--- src/rtl/sr_pattern_driver.sv ---
// Serial S/R excitation generator: replays a WIDTH-bit pattern LSB-first onto an SR flip-flop.
// Optional q feedback checker is built when SR_DRIVER_CHECK_EN is defined.
module sr_pattern_driver #(
  parameter int unsigned WIDTH = 8
) (
  input  logic             clk,
  input  logic             rst,
  input  logic [WIDTH-1:0] pat_in,
  input  logic             pat_valid,
  output logic             pat_ready,
  output logic             s,
  output logic             r,
  output logic             busy,
  output logic             done,
  output logic             q_model,
  input  logic             q_fb,
  output logic             mismatch,
  input  logic             mismatch_clr
);

  localparam int unsigned IW = $clog2(WIDTH);

  typedef enum logic [1:0] {
    IDLE,
    DRIVE,
    DONE
  } state_e;

  state_e           state_q, state_d;
  logic [WIDTH-1:0] shift_q, shift_d;
  logic [IW-1:0]    idx_q, idx_d;
  logic             s_q, s_d;
  logic             r_q, r_d;
  logic             q_model_q, q_model_d;
  logic             q_known_q, q_known_d;
  logic             ready_q, ready_d;
  logic             busy_q, busy_d;
  logic             done_q, done_d;
  logic             tgt;

  // All outputs are registered, so each appears one edge after the state that produced it.
  always_comb begin
    state_d   = state_q;
    shift_d   = shift_q;
    idx_d     = idx_q;
    s_d       = 1'b0;
    r_d       = 1'b0;
    q_model_d = q_model_q;
    q_known_d = q_known_q;
    tgt       = shift_q[0];

    case (state_q)
      IDLE: begin
        if (pat_valid && ready_q) begin
          shift_d = pat_in;
          idx_d   = '0;
          state_d = DRIVE;
        end
      end
      DRIVE: begin
        if (!q_known_q) begin
          s_d = tgt;
          r_d = ~tgt;
        end else begin
          s_d = tgt & ~q_model_q;
          r_d = ~tgt & q_model_q;
        end
        q_model_d = tgt;
        q_known_d = 1'b1;
        shift_d   = shift_q >> 1;
        idx_d     = idx_q + IW'(1);
        if (idx_q == IW'(WIDTH - 1)) begin
          idx_d   = '0;
          state_d = DONE;
        end
      end
      DONE: begin
        state_d = IDLE;
      end
      default: begin
        state_d = IDLE;
      end
    endcase

    busy_d  = (state_q == DRIVE);
    done_d  = (state_q == DONE);
    // Ready stays low through the cycle in which done is visible.
    ready_d = (state_d == IDLE) && (state_q != DONE);
  end

  always_ff @(posedge clk) begin
    if (rst) begin
      state_q   <= IDLE;
      shift_q   <= '0;
      idx_q     <= '0;
      s_q       <= 1'b0;
      r_q       <= 1'b0;
      q_model_q <= 1'b0;
      q_known_q <= 1'b0;
      ready_q   <= 1'b1;
      busy_q    <= 1'b0;
      done_q    <= 1'b0;
    end else begin
      state_q   <= state_d;
      shift_q   <= shift_d;
      idx_q     <= idx_d;
      s_q       <= s_d;
      r_q       <= r_d;
      q_model_q <= q_model_d;
      q_known_q <= q_known_d;
      ready_q   <= ready_d;
      busy_q    <= busy_d;
      done_q    <= done_d;
    end
  end

  assign s         = s_q;
  assign r         = r_q;
  assign pat_ready = ready_q;
  assign busy      = busy_q;
  assign done      = done_q;
  assign q_model   = q_model_q;

`ifdef SR_DRIVER_CHECK_EN
  logic exp_q;
  logic vld_q;
  logic mismatch_q, mismatch_d;

  // Flip-flop updates one edge after s/r appear; compare one edge later still.
  always_comb begin
    mismatch_d = (mismatch_q & ~mismatch_clr) | (vld_q & (q_fb != exp_q));
  end

  always_ff @(posedge clk) begin
    if (rst) begin
      exp_q      <= 1'b0;
      vld_q      <= 1'b0;
      mismatch_q <= 1'b0;
    end else begin
      exp_q      <= q_model_q;
      vld_q      <= busy_q;
      mismatch_q <= mismatch_d;
    end
  end

  assign mismatch = mismatch_q;
`else
  logic unused_fb;
  assign unused_fb = q_fb ^ mismatch_clr;
  assign mismatch  = 1'b0;
`endif

endmodule

--- config.mk ---
export PLATFORM = ihp-sg13g2
export DESIGN_NAME = sr_pattern_driver
export DESIGN_NICKNAME = d
export VERILOG_FILES = /design/src/rtl/sr_pattern_driver.sv
export SDC_FILE = /design/constraint.sdc
export NUM_CORES = 1
export LEC_CHECK = 0
export CORE_AREA = 22 22 85 88
export CTS_BUF_LIST = sg13g2_buf_16
export CTS_CLUSTER_SIZE = 7
export DETAILED_ROUTE_END_ITERATION = 6
export DIE_AREA = 0 0 107 110
export DONT_BUFFER_PORTS = 1
export PLACE_DENSITY = 0.69
export SLEW_MARGIN = 5
export SYNTH_ARGS = -nofsm -noshare
export SYNTH_HDL_FRONTEND = slang
export SYNTH_SLANG_ARGS = --single-unit
--- constraint.sdc ---
create_clock -name clk -period 2.5 [get_ports clk]
set_input_delay 0.125 -clock clk [delete_from_list [all_inputs] [get_ports clk]]
set_output_delay 0.125 -clock clk [all_outputs]
set_load 0.01 [all_outputs]
Word level (Yosys, flattened, before mapping) --
Index checks and enable logic that the tools add are counted.
Storage, ports and cells: output and inout port bits 7, bits in registers 20, input port bits 13, word-level logic and storage cells 38
Operators by class: mux-type cells 10, add/sub/neg operators 1, bitwise gates (word level) 5, eq/ne operators 5, reductions and logical operators 7
Operator list (number):
- case mux 8 bit (2 select lines) | 1
- two-way mux 8 bit | 1
- two-way mux 3 bit | 2
- case mux 3 bit (2 select lines) | 1
- zero test 2 bit | 2
- two-way mux 2 bit | 2
- inequality test 2 bit, second input constant | 2
- case mux 2 bit (2 select lines) | 1
- adder 3 x 1 -> 3 bit, second input constant | 1
- == test 3 bit, second input constant | 1
- NOT 1 bit | 3
- bitwise AND 1 bit | 2
- == test 2 x 1 -> 1 bit, second input constant | 1
- == test 2 bit, second input constant | 1
- logical AND 1 bit | 2
- two-way mux 1 bit | 2
- AND reduction 2 bit | 1
- nonzero test 2 bit | 1
- OR reduction 2 bit | 1

Logic depth before layout (Yosys ltp) --
Gate-level depths: netlist of the first run.
depth in word-level cells 5, depth in mapped cells 6, gate-level depth less buffers 4

Worst setup path after synthesis of the first run --
OpenSTA, ideal clock, no wires.
path kind flip-flop to flip-flop, start reg state_q[1], end reg shift_q[0], cell stages (with the launch flop) 7, buffers on the path 2, library setup time 0.126 ns, arrival time 0.719 ns, path slack 1.655 ns, data required time 2.374 ns, path through dfrbpq_1 > nand2b_2 > buf_8 > buf_16 > mux2_1 > nor2_2 > nor3_2
On the way: cells in the longest elaborated chain, start to end 3, elaborated cells between the ends (all ways) 6, classes of those cells 2 x eq/ne; 1 x mux; 3 x reduce/logical
Ends and longest elaborated chain:
- from (decl) | RTL line 29 | state_e state_q, state_d;
- from (signal assigned) | RTL line 104 | state_q <= state_d;
- zero test 2 bit or == test 2 x 1 -> 1 bit (tied branches) | RTL line 52 | case (state_q)
- inequality test 2 bit (no source line) or nonzero test 2 bit (tied branches)
- AND reduction 2 bit (no source line)
- to (signal assigned) | RTL line 105 | shift_q <= shift_d;
- to (decl) | RTL line 30 | logic [WIDTH-1:0] shift_q, shift_d;
Several ways; a longest one is shown, not always the timed one. A chain may end at the register's enable or synchronous reset.

Final worst setup path of the first run --
start reg state_q[1], end reg shift_q[2]
The elaborated chain is that of the path after synthesis.

==> reports/results.txt, run 1 <==
total grt overflow: 0
period utilisation layout: 0.398
# Taps: 0
GRT Metal4 Usage: 0
Max-Cap Viols: 0
Critical Path RT: 2.49 ns
critical path arrival: 0.99 ns
synthesized netlist cell count: 95
# hold bufs at CTS: 0
Via Count: 590
Fmax: 1010 MHz
Non-Filler Instances: 116
Crit Path Category: reg2reg
startpoint type of the worst setup path: flip-flop
I/O Pins: 20
post-CTS sizing: 0
Skew-Pair Late Insertion Delay: 0.13 ns
Core Region: 0.00404 sq mm
CTS tree: done
Mean Syn Cell Area: 18.8 sq um
Yosys reg bits: 20
CTS max path bufs: 2
die footprint: 0.0118 sq mm
Lkg Pwr: 137 nW
Max IR drop VDD: 0.00224 V
share of post-route cells with drive strength above 1: 0.138
Site Rows: 17
Detailed Routing Iterations Pass 1: 4
unrepaired setup endpoints after global routing: false
DR WL/cell: 20.8 um
post-layout util: 0.511
# port buffers: 0
Slew headroom: 0.881
number of diodes: 0
Fin Setup TNS: 0 ns
pre-CTS WS: 1.51 ns
mapped cell area: 0.00178 sq mm
HP Class: in2reg
Die Y: 110 um
max-fanout violation count: 0
final worst slack: 1.51 ns
global route hottest layer: Metal2
vias in the first global route: 639
CTS Buf Count: 5
Final GP Congestion: 0.469
nets@finish: 131
Setup Fix Bufs, Post-CTS: 0
sequential cell area fraction in the yosys report: 0.549
number of placed instances with taps included: 111
Setup violations, final: 0
Layout Skew: 0.000691 ns
# clock sinks: 20
starting density of the core: 0.441
GR Layer Usage Metal3: 0.0471
Final HPWL DP: 1.85 mm
aggregate global-route resource usage: 0.0321
CTS clk-pin slew, worst paths: 0.02 ns
Synthesis Warnings: 1
PwrDens: 445 mW/mm^2
Die Wd: 107 um
Metal2 Use GR: 0.0854
Hold Vio Cnt, Final: 0
largest net degree at the start of global routing: 20
Area Growth Syn to Fin: 15.7%
Crit Path Max Fanout: 7
count of cell types in the netlist: 26
remaining routing DRC violations: 0
DRT antenna net count: 0
first-pass GRT wire length: 3.85 mm
fin. max-slew vios: 0
min cycle time layout: 0.994 ns
slew at the pin closest to its max-slew limit: 0.298 ns
status: completed
Avg Vias per Cell: 5.09
commonest non-fill, non-tap cell in the layout: nor2_1
initial antenna violation count: 0
CTS root buffer: buf_16
Worst Setup End Kind: flip-flop
drt total wl: 2.41 mm
Starting DRT DRC Count: 19
most frequent cells in the layout: nor2_1 (24), dfrbpq_1 (20), tiehi (20)
htree depth: 2
[power by group]
| part | internal (W) | switching [W] |
|---|---|---|
| Clock | 0.000290 | 0.0000956 |
| Combinational | 0.0000288 | 0.0000288 |
| Sequential | 0.000463 | 0.0000112 |
| Total | 0.000782 | 0.000136 |
[state kept, by name (all words and copies together), names as in the netlist]
| signal | count |
|---|---|
| shift_q | 8 |
| idx_q | 3 |
| state_q | 2 |
| busy | 1 |
| done | 1 |
| pat_ready | 1 |
| q_known_q | 1 |
| q_model | 1 |
| r | 1 |
| s | 1 |
[through the flow]
stage | hold WS, ns | power [W] | area (sq um)
global placement | 0.189 | 0.000533 | 1840
CTS | 0.0465 | 0.000924 | 2060
floorplan | 0.263 | 0.000536 | 1920
detailed placement | 0.190 | 0.000535 | 1840
finish | 0.0470 | 0.000918 | 2060
global route | 0.0514 | 0.000948 | 2060
[layer usage]
| metal | vias to the layer above | wire length (um) |
|---|---|---|
| Metal1 | 354 | - |
| Metal2 | 234 | 1460 |
| Metal3 | 2 | 947 |
| Metal4 | 0 | 4 |
| Metal5 | - | 0 |
[cells by family (layout without fill, tap and decap cells)]
kind of cell | count (synthesis) | after routing | synth area share
buf+inv | 8 | 10 | 0.0661
simple gates | 48 | 48 | 0.230
other cells | 2 | 21 | 0.00814
mux | 10 | 10 | 0.109
compound gates | 7 | 7 | 0.0376
flops | 20 | 20 | 0.549
[worst max-delay path, cell delays in order (launching register included)]
cell      delay, ns
dfrbpq_1       0.22
nand2b_2       0.16
buf_1          0.17
mux2_2         0.17
nor2_1         0.03
nor3_1         0.11
[final cells by class]
| type | instances | area, sq um |
|---|---|---|
| tie | 21 | 152 |
| inverter | 2 | 10.9 |
| clock buffer | 5 | 227 |
| timing repair buffer | 3 | 21.8 |
| multi-input combinational | 65 | 671 |
| sequential | 20 | 980 |
| fill | 222 | 1980 |
[cells in the mapped netlist]
cell,count,area (sq um)
dfrbpq_1,20,980
nand2b_2,1,14.5
nor2_2,1,10.9
nand2b_1,3,27.2
buf_2,1,9.07
nor3_1,7,63.5
and3_1,1,12.7
mux2_2,7,140
nor3_2,1,16.3
nand2_1,2,14.5
a22oi_1,2,21.7
or2_2,1,10.9
a21oi_1,5,45.4
tielo,1,7.26
nor2_1,24,174
buf_4,1,14.5
nor4_1,1,10.9
tiehi,1,7.26
or2_1,1,9.07
nor2b_1,1,9.07
inv_1,2,10.9
buf_8,1,23.6
buf_16,1,45.4
mux2_1,3,54.4
buf_1,2,14.5
nand3_1,4,36.3
[final timing paths]
kind         depth (start not counted)          to  slack, ns       start
max                                  5  shift_q[2]       1.51  state_q[1]
min                                  1     q_model       0.05         rst
max reg2reg                          5  shift_q[2]       1.51  state_q[1]
min reg2reg                          1           r       0.30  shift_q[0]
Power figures use the tool's default switching activity.
==> run 2, diff against run 1 <==
clock period = 1 ns   (was 2.5 ns; I/O delays follow)
==> reports/results.txt, run 2 (synthesis gave the netlist of run 1 again) <==
status: completed
# clock sinks: 20
crit path from: state_q[0]
worst r2r dst: shift_q[6]
CTS tree: done
nets@finish: 140
R2R setup slack: 0.09 ns
RR Startpoint: state_q[0]
combinational power share: 0.076
vias in the first global route: 655
hold_ws: 0.0242 ns
Pint: 0.00197 W
Worst path max stage delay: 0.24 ns
DR WL/cell: 21.2 um
Final HPWL DP: 1.91 mm
Slew headroom: 0.882
Final GP Congestion: 0.469
number of diodes: 0
Detailed Routing Iterations Pass 1: 4
Slowest cell on crit path: dfrbpq_1
fin. max-slew vios: 0
Fin Setup TNS: 0 ns
Worst Setup End Kind: flip-flop
HP Class: in2reg
Die Wd: 107 um
I/O Pins: 20
remaining routing DRC violations: 0
Hold Vio Cnt, Final: 0
min cycle time layout: 0.909 ns
pre-CTS WS: 0.0716 ns
drt total wl: 2.65 mm
CP cell instances: nand2b_2 > buf_8 > mux2_2 > nor2_1 > nor3_1
Lkg Pwr: 129 nW
Core Region: 0.00404 sq mm
first-pass GRT wire length: 4.20 mm
Design Area, Final: 0.00216 sq mm
Switching Power: 0.000362 W
# Taps: 0
Clk network pwr share: 0.418
Critical Path Sink: shift_q[6]
CTS max path bufs: 2
final worst slack: 0.0908 ns
PwrDens: 1080 mW/mm^2
Avg Vias per Cell: 5.17
Non-Filler Instances: 125
Site Rows: 17
CTS Buf Count: 5
FF-to-FF path depth: 5
number of placed instances with taps included: 114
initial antenna violation count: 0
delay-heaviest family, CP: simple AND/OR/NAND/NOR gates
unrepaired setup endpoints after global routing: false
WHS Path Cells: 1
max-fanout violation count: 0
top flop regs: shift_q: 8 flops, idx_q: 3 flops, state_q: 2 flops
Critical Path RT: 1.00 ns
commonest non-fill, non-tap cell in the layout: nor2_1
sw frac: 0.155
DRT antenna net count: 0
largest net degree at the start of global routing: 19
total grt overflow: 0
most frequent cells in the layout: nor2_1 (24), dfrbpq_1 (20), tiehi (20)
period utilisation layout: 0.909
startpoint type of the worst setup path: flip-flop
Sequential Power Share: 0.507
Die Y: 110 um
Via Count: 646
Skew-Pair Late Insertion Delay: 0.13 ns
slew at the pin closest to its max-slew limit: 0.295 ns
critical path arrival: 0.91 ns
# port buffers: 0
Crit Path Category: reg2reg
share of post-route cells with drive strength above 1: 0.152
Placed Area: 0.00187 sq mm
Max IR drop VDD: 0.00225 V
Layout Skew: 0.00188 ns
htree depth: 2
Crit Path Max Fanout: 7
aggregate global-route resource usage: 0.0346
largest register by flop count: shift_q
worst path bufs/invs: 1
starting density of the core: 0.441
number of flip-flops in the largest register: 8
Fmax: 1100 MHz
CTS clk-pin slew, worst paths: 0.02 ns
Starting DRT DRC Count: 50
stages on the worst setup path: 5
Max-Cap Viols: 0
CTS root buffer: buf_16
Area Growth Syn to Fin: 21.0%
die footprint: 0.0118 sq mm
Setup violations, final: 0
==> run 2: cell count changes in the layout (fill, tap and decap cells not counted) <==
cell / previous run / this run
buf_1: 3 / 8
dlygate4sd3_1: 0 / 1
buf_8: 0 / 1
buf_2: 0 / 2
==> run 2: worst min-delay path by stage <==
stage	start	to	slack, ns
after CTS	rst	pat_ready	0.02
after floorplan	pat_valid	state_q[0]	0.19
after global routing	rst	pat_ready	0.03
final	rst	pat_ready	0.02
after global placement	rst	shift_q[7]	0.11
after detailed placement	rst	idx_q[2]	0.12
==> run 2: layer usage <==
layer   share of wire  global-route usage  wire, um  vias to the layer above
Metal1              -                   -         -                      374
Metal2           0.62               0.103      1630                      268
Metal3           0.37              0.0420       981                        4
Metal4          0.013                   0        34                        0
Metal5              0                   0         0                        -
==> run 2: power groups by stage <==
stage | Sequential, W | Combinational (W) | Clock, W
after floorplan | 0.00118 | 0.000157 | 0
after detailed placement | 0.00119 | 0.000158 | 0
final | 0.00118 | 0.000177 | 0.000975
after CTS | 0.00118 | 0.000167 | 0.000988
after global routing | 0.00119 | 0.000201 | 0.00102
after global placement | 0.00119 | 0.000154 | 0
==> run 2: area by class of cell <==
class,instances,area [sq um]
Fill cell,237,1880
Sequential cell,20,980
Multi-Input combinational cell,65,671
Clock buffer,5,227
Tie cell,21,152
Timing Repair Buffer,12,116
Inverter,2,10.9
==> run 2: timing repair <==
item / 4_1_cts / 5_1_grt
hold buffers: 1 / 0
endpoints found under the hold margin: 18 / 0
setup endpoints to repair: 0 / 7
gates resized for setup: 0 / 2
setup buffers: 0 / 3
==> run 2: per-stage QoR <==
step / total power, W / util
final: 0.00233 / 0.534
after global routing: 0.00241 / 0.534
after CTS: 0.00234 / 0.524
after detailed placement: 0.00135 / 0.464
after global placement: 0.00134 / 0.464
after floorplan: 0.00134 / -
==> run 3, diff against run 2 <==
MAX_ROUTING_LAYER = Metal4   (was not set)
REMOVE_ABC_BUFFERS = 1   (was not set)
==> reports/results.txt, run 3 (synthesis gave the netlist of run 1 again) <==
Worst path max stage delay: 0.43 ns
Crit Path Max Fanout: 8
Critical Path RT: 1.02 ns
Fmax: 1080 MHz
share of post-route cells with drive strength above 1: 0.156
startpoint type of the worst setup path: input port
Skew-Pair Late Insertion Delay: 0.13 ns
Metal4 wire len: 48 um
Sequential Power Share: 0.511
CTS root buffer: buf_16
Die Wd: 107 um
Site Rows: 17
Max IR drop VDD: 0.00425 V
drt total wl: 2.59 mm
sw frac: 0.154
Detailed Routing Iterations Pass 1: 4
Fin Setup TNS: 0 ns
Avg Vias per Cell: 5.40
DR WL/cell: 21.2 um
period utilisation layout: 0.925
unrepaired setup endpoints after global routing: false
total grt overflow: 0
Placed Area: 0.00186 sq mm
status: completed
Slew headroom: 0.937
Lkg Pwr: 133 nW
Final HPWL DP: 1.84 mm
Via Count: 659
PwrDens: 1090 mW/mm^2
initial antenna violation count: 0
first-pass GRT wire length: 4.02 mm
Crit Path Category: in2reg
largest register by flop count: shift_q
critical path arrival: 0.94 ns
# Taps: 0
CP cell instances: dlygate4sd3_1 > buf_4 > buf_2 > nor2_1 > and3_1
# port buffers: 0
Layout Skew: 0.000561 ns
CTS max path bufs: 2
top layer in use: Metal4
Setup violations, final: 0
Max-Cap Viols: 0
RR Startpoint: state_q[1]
CTS Buf Count: 5
number of diodes: 0
number of flip-flops in the largest register: 8
Final GP Congestion: 0.608
commonest non-fill, non-tap cell in the layout: nor2_1
I/O Pins: 20
Core Region: 0.00404 sq mm
HP Class: in2reg
largest net degree at the start of global routing: 19
DRT antenna net count: 0
starting density of the core: 0.441
# clock sinks: 20
CTS clk-pin slew, worst paths: 0.02 ns
fin. max-slew vios: 0
Metal2 Wirelength: 1.40 mm
most frequent cells in the layout: nor2_1 (24), dfrbpq_1 (20), tiehi (20)
max-fanout violation count: 0
remaining routing DRC violations: 0
Area Growth Syn to Fin: 19.2%
Hold Vio Cnt, Final: 0
combinational power share: 0.069
Starting DRT DRC Count: 24
top flop regs: shift_q: 8 flops, idx_q: 3 flops, state_q: 2 flops
min cycle time layout: 0.925 ns
Die Y: 110 um
Worst Setup End Kind: flip-flop
crit path from: rst
vias in the first global route: 671
CTS tree: done
aggregate global-route resource usage: 0.0468
Switching Power: 0.000358 W
die footprint: 0.0118 sq mm
htree depth: 2
Slowest cell on crit path: dlygate4sd3_1
Design Area, Final: 0.00213 sq mm
Metal3 wire len: 1.13 mm
Clk network pwr share: 0.420
min-delay src: rst
nets@finish: 137
slew at the pin closest to its max-slew limit: 0.158 ns
Pint: 0.00196 W
-- run 3: layer usage --
metal | GRT usage | vias to the layer above
Metal5 | - | -
Metal4 | 0 | 0
Metal3 | 0.0490 | 10
Metal2 | 0.0907 | 284
Metal1 | - | 365
-- run 3: worst max-delay path: cells and delay by family --
family / cells / cell delay, ns
and+or+nand+nor: 2 / 0.21
buffers and inverters: 3 / 0.68
-- run 3: timing repair --
| item | 4_1_cts | 5_1_grt |
|---|---|---|
| gates resized for setup | 0 | 3 |
| endpoints found under the setup margin | 0 | 4 |
| setup buffers | 0 | 0 |
| endpoints found under the hold margin | 18 | 0 |
| hold buffers | 1 | 0 |
-- run 3: power groups by stage --
stage / logic, W / registers (W) / clock network (W)
2_1_floorplan: 0.000120 / 0.00118 / 0
3_3_place_gp: 0.000145 / 0.00119 / 0
3_5_place_dp: 0.000146 / 0.00119 / 0
4_1_cts: 0.000156 / 0.00119 / 0.000998
5_1_grt: 0.000182 / 0.00119 / 0.00102
6_report: 0.000160 / 0.00119 / 0.000976
-- run 3: final cells by class --
| type | count | area (sq um) |
|---|---|---|
| clock buffer | 5 | 227 |
| tie | 21 | 152 |
| sequential | 20 | 980 |
| timing repair buffer | 9 | 85.3 |
| fill | 226 | 1910 |
| multi-input combinational | 65 | 671 |
| inverter | 2 | 10.9 |
-- run 3: final timing paths --
check | slack [ns] | cells after the start | to
hold reg to reg | 0.29 | 1 | r
setup / recovery | 0.08 | 5 | s
setup reg to reg | 0.09 | 5 | shift_q[1]
hold / removal | 0.03 | 1 | pat_ready
-- run 3: stage by stage --
| stage | hold WS (ns) | utilization | worst slack [ns] | cells | total power (W) |
|---|---|---|---|---|---|
| floorplan | 0.103 | - | 0.135 | 108 | 0.00130 |
| global placement | 0.112 | 0.460 | 0.114 | 114 | 0.00134 |
| detailed placement | 0.113 | 0.460 | 0.0916 | 114 | 0.00134 |
| CTS | 0.0207 | 0.520 | 0.0573 | 120 | 0.00234 |
| global route | 0.0202 | 0.526 | 0.0109 | 122 | 0.00239 |
| finish | 0.0268 | 0.526 | 0.0754 | 122 | 0.00232 |
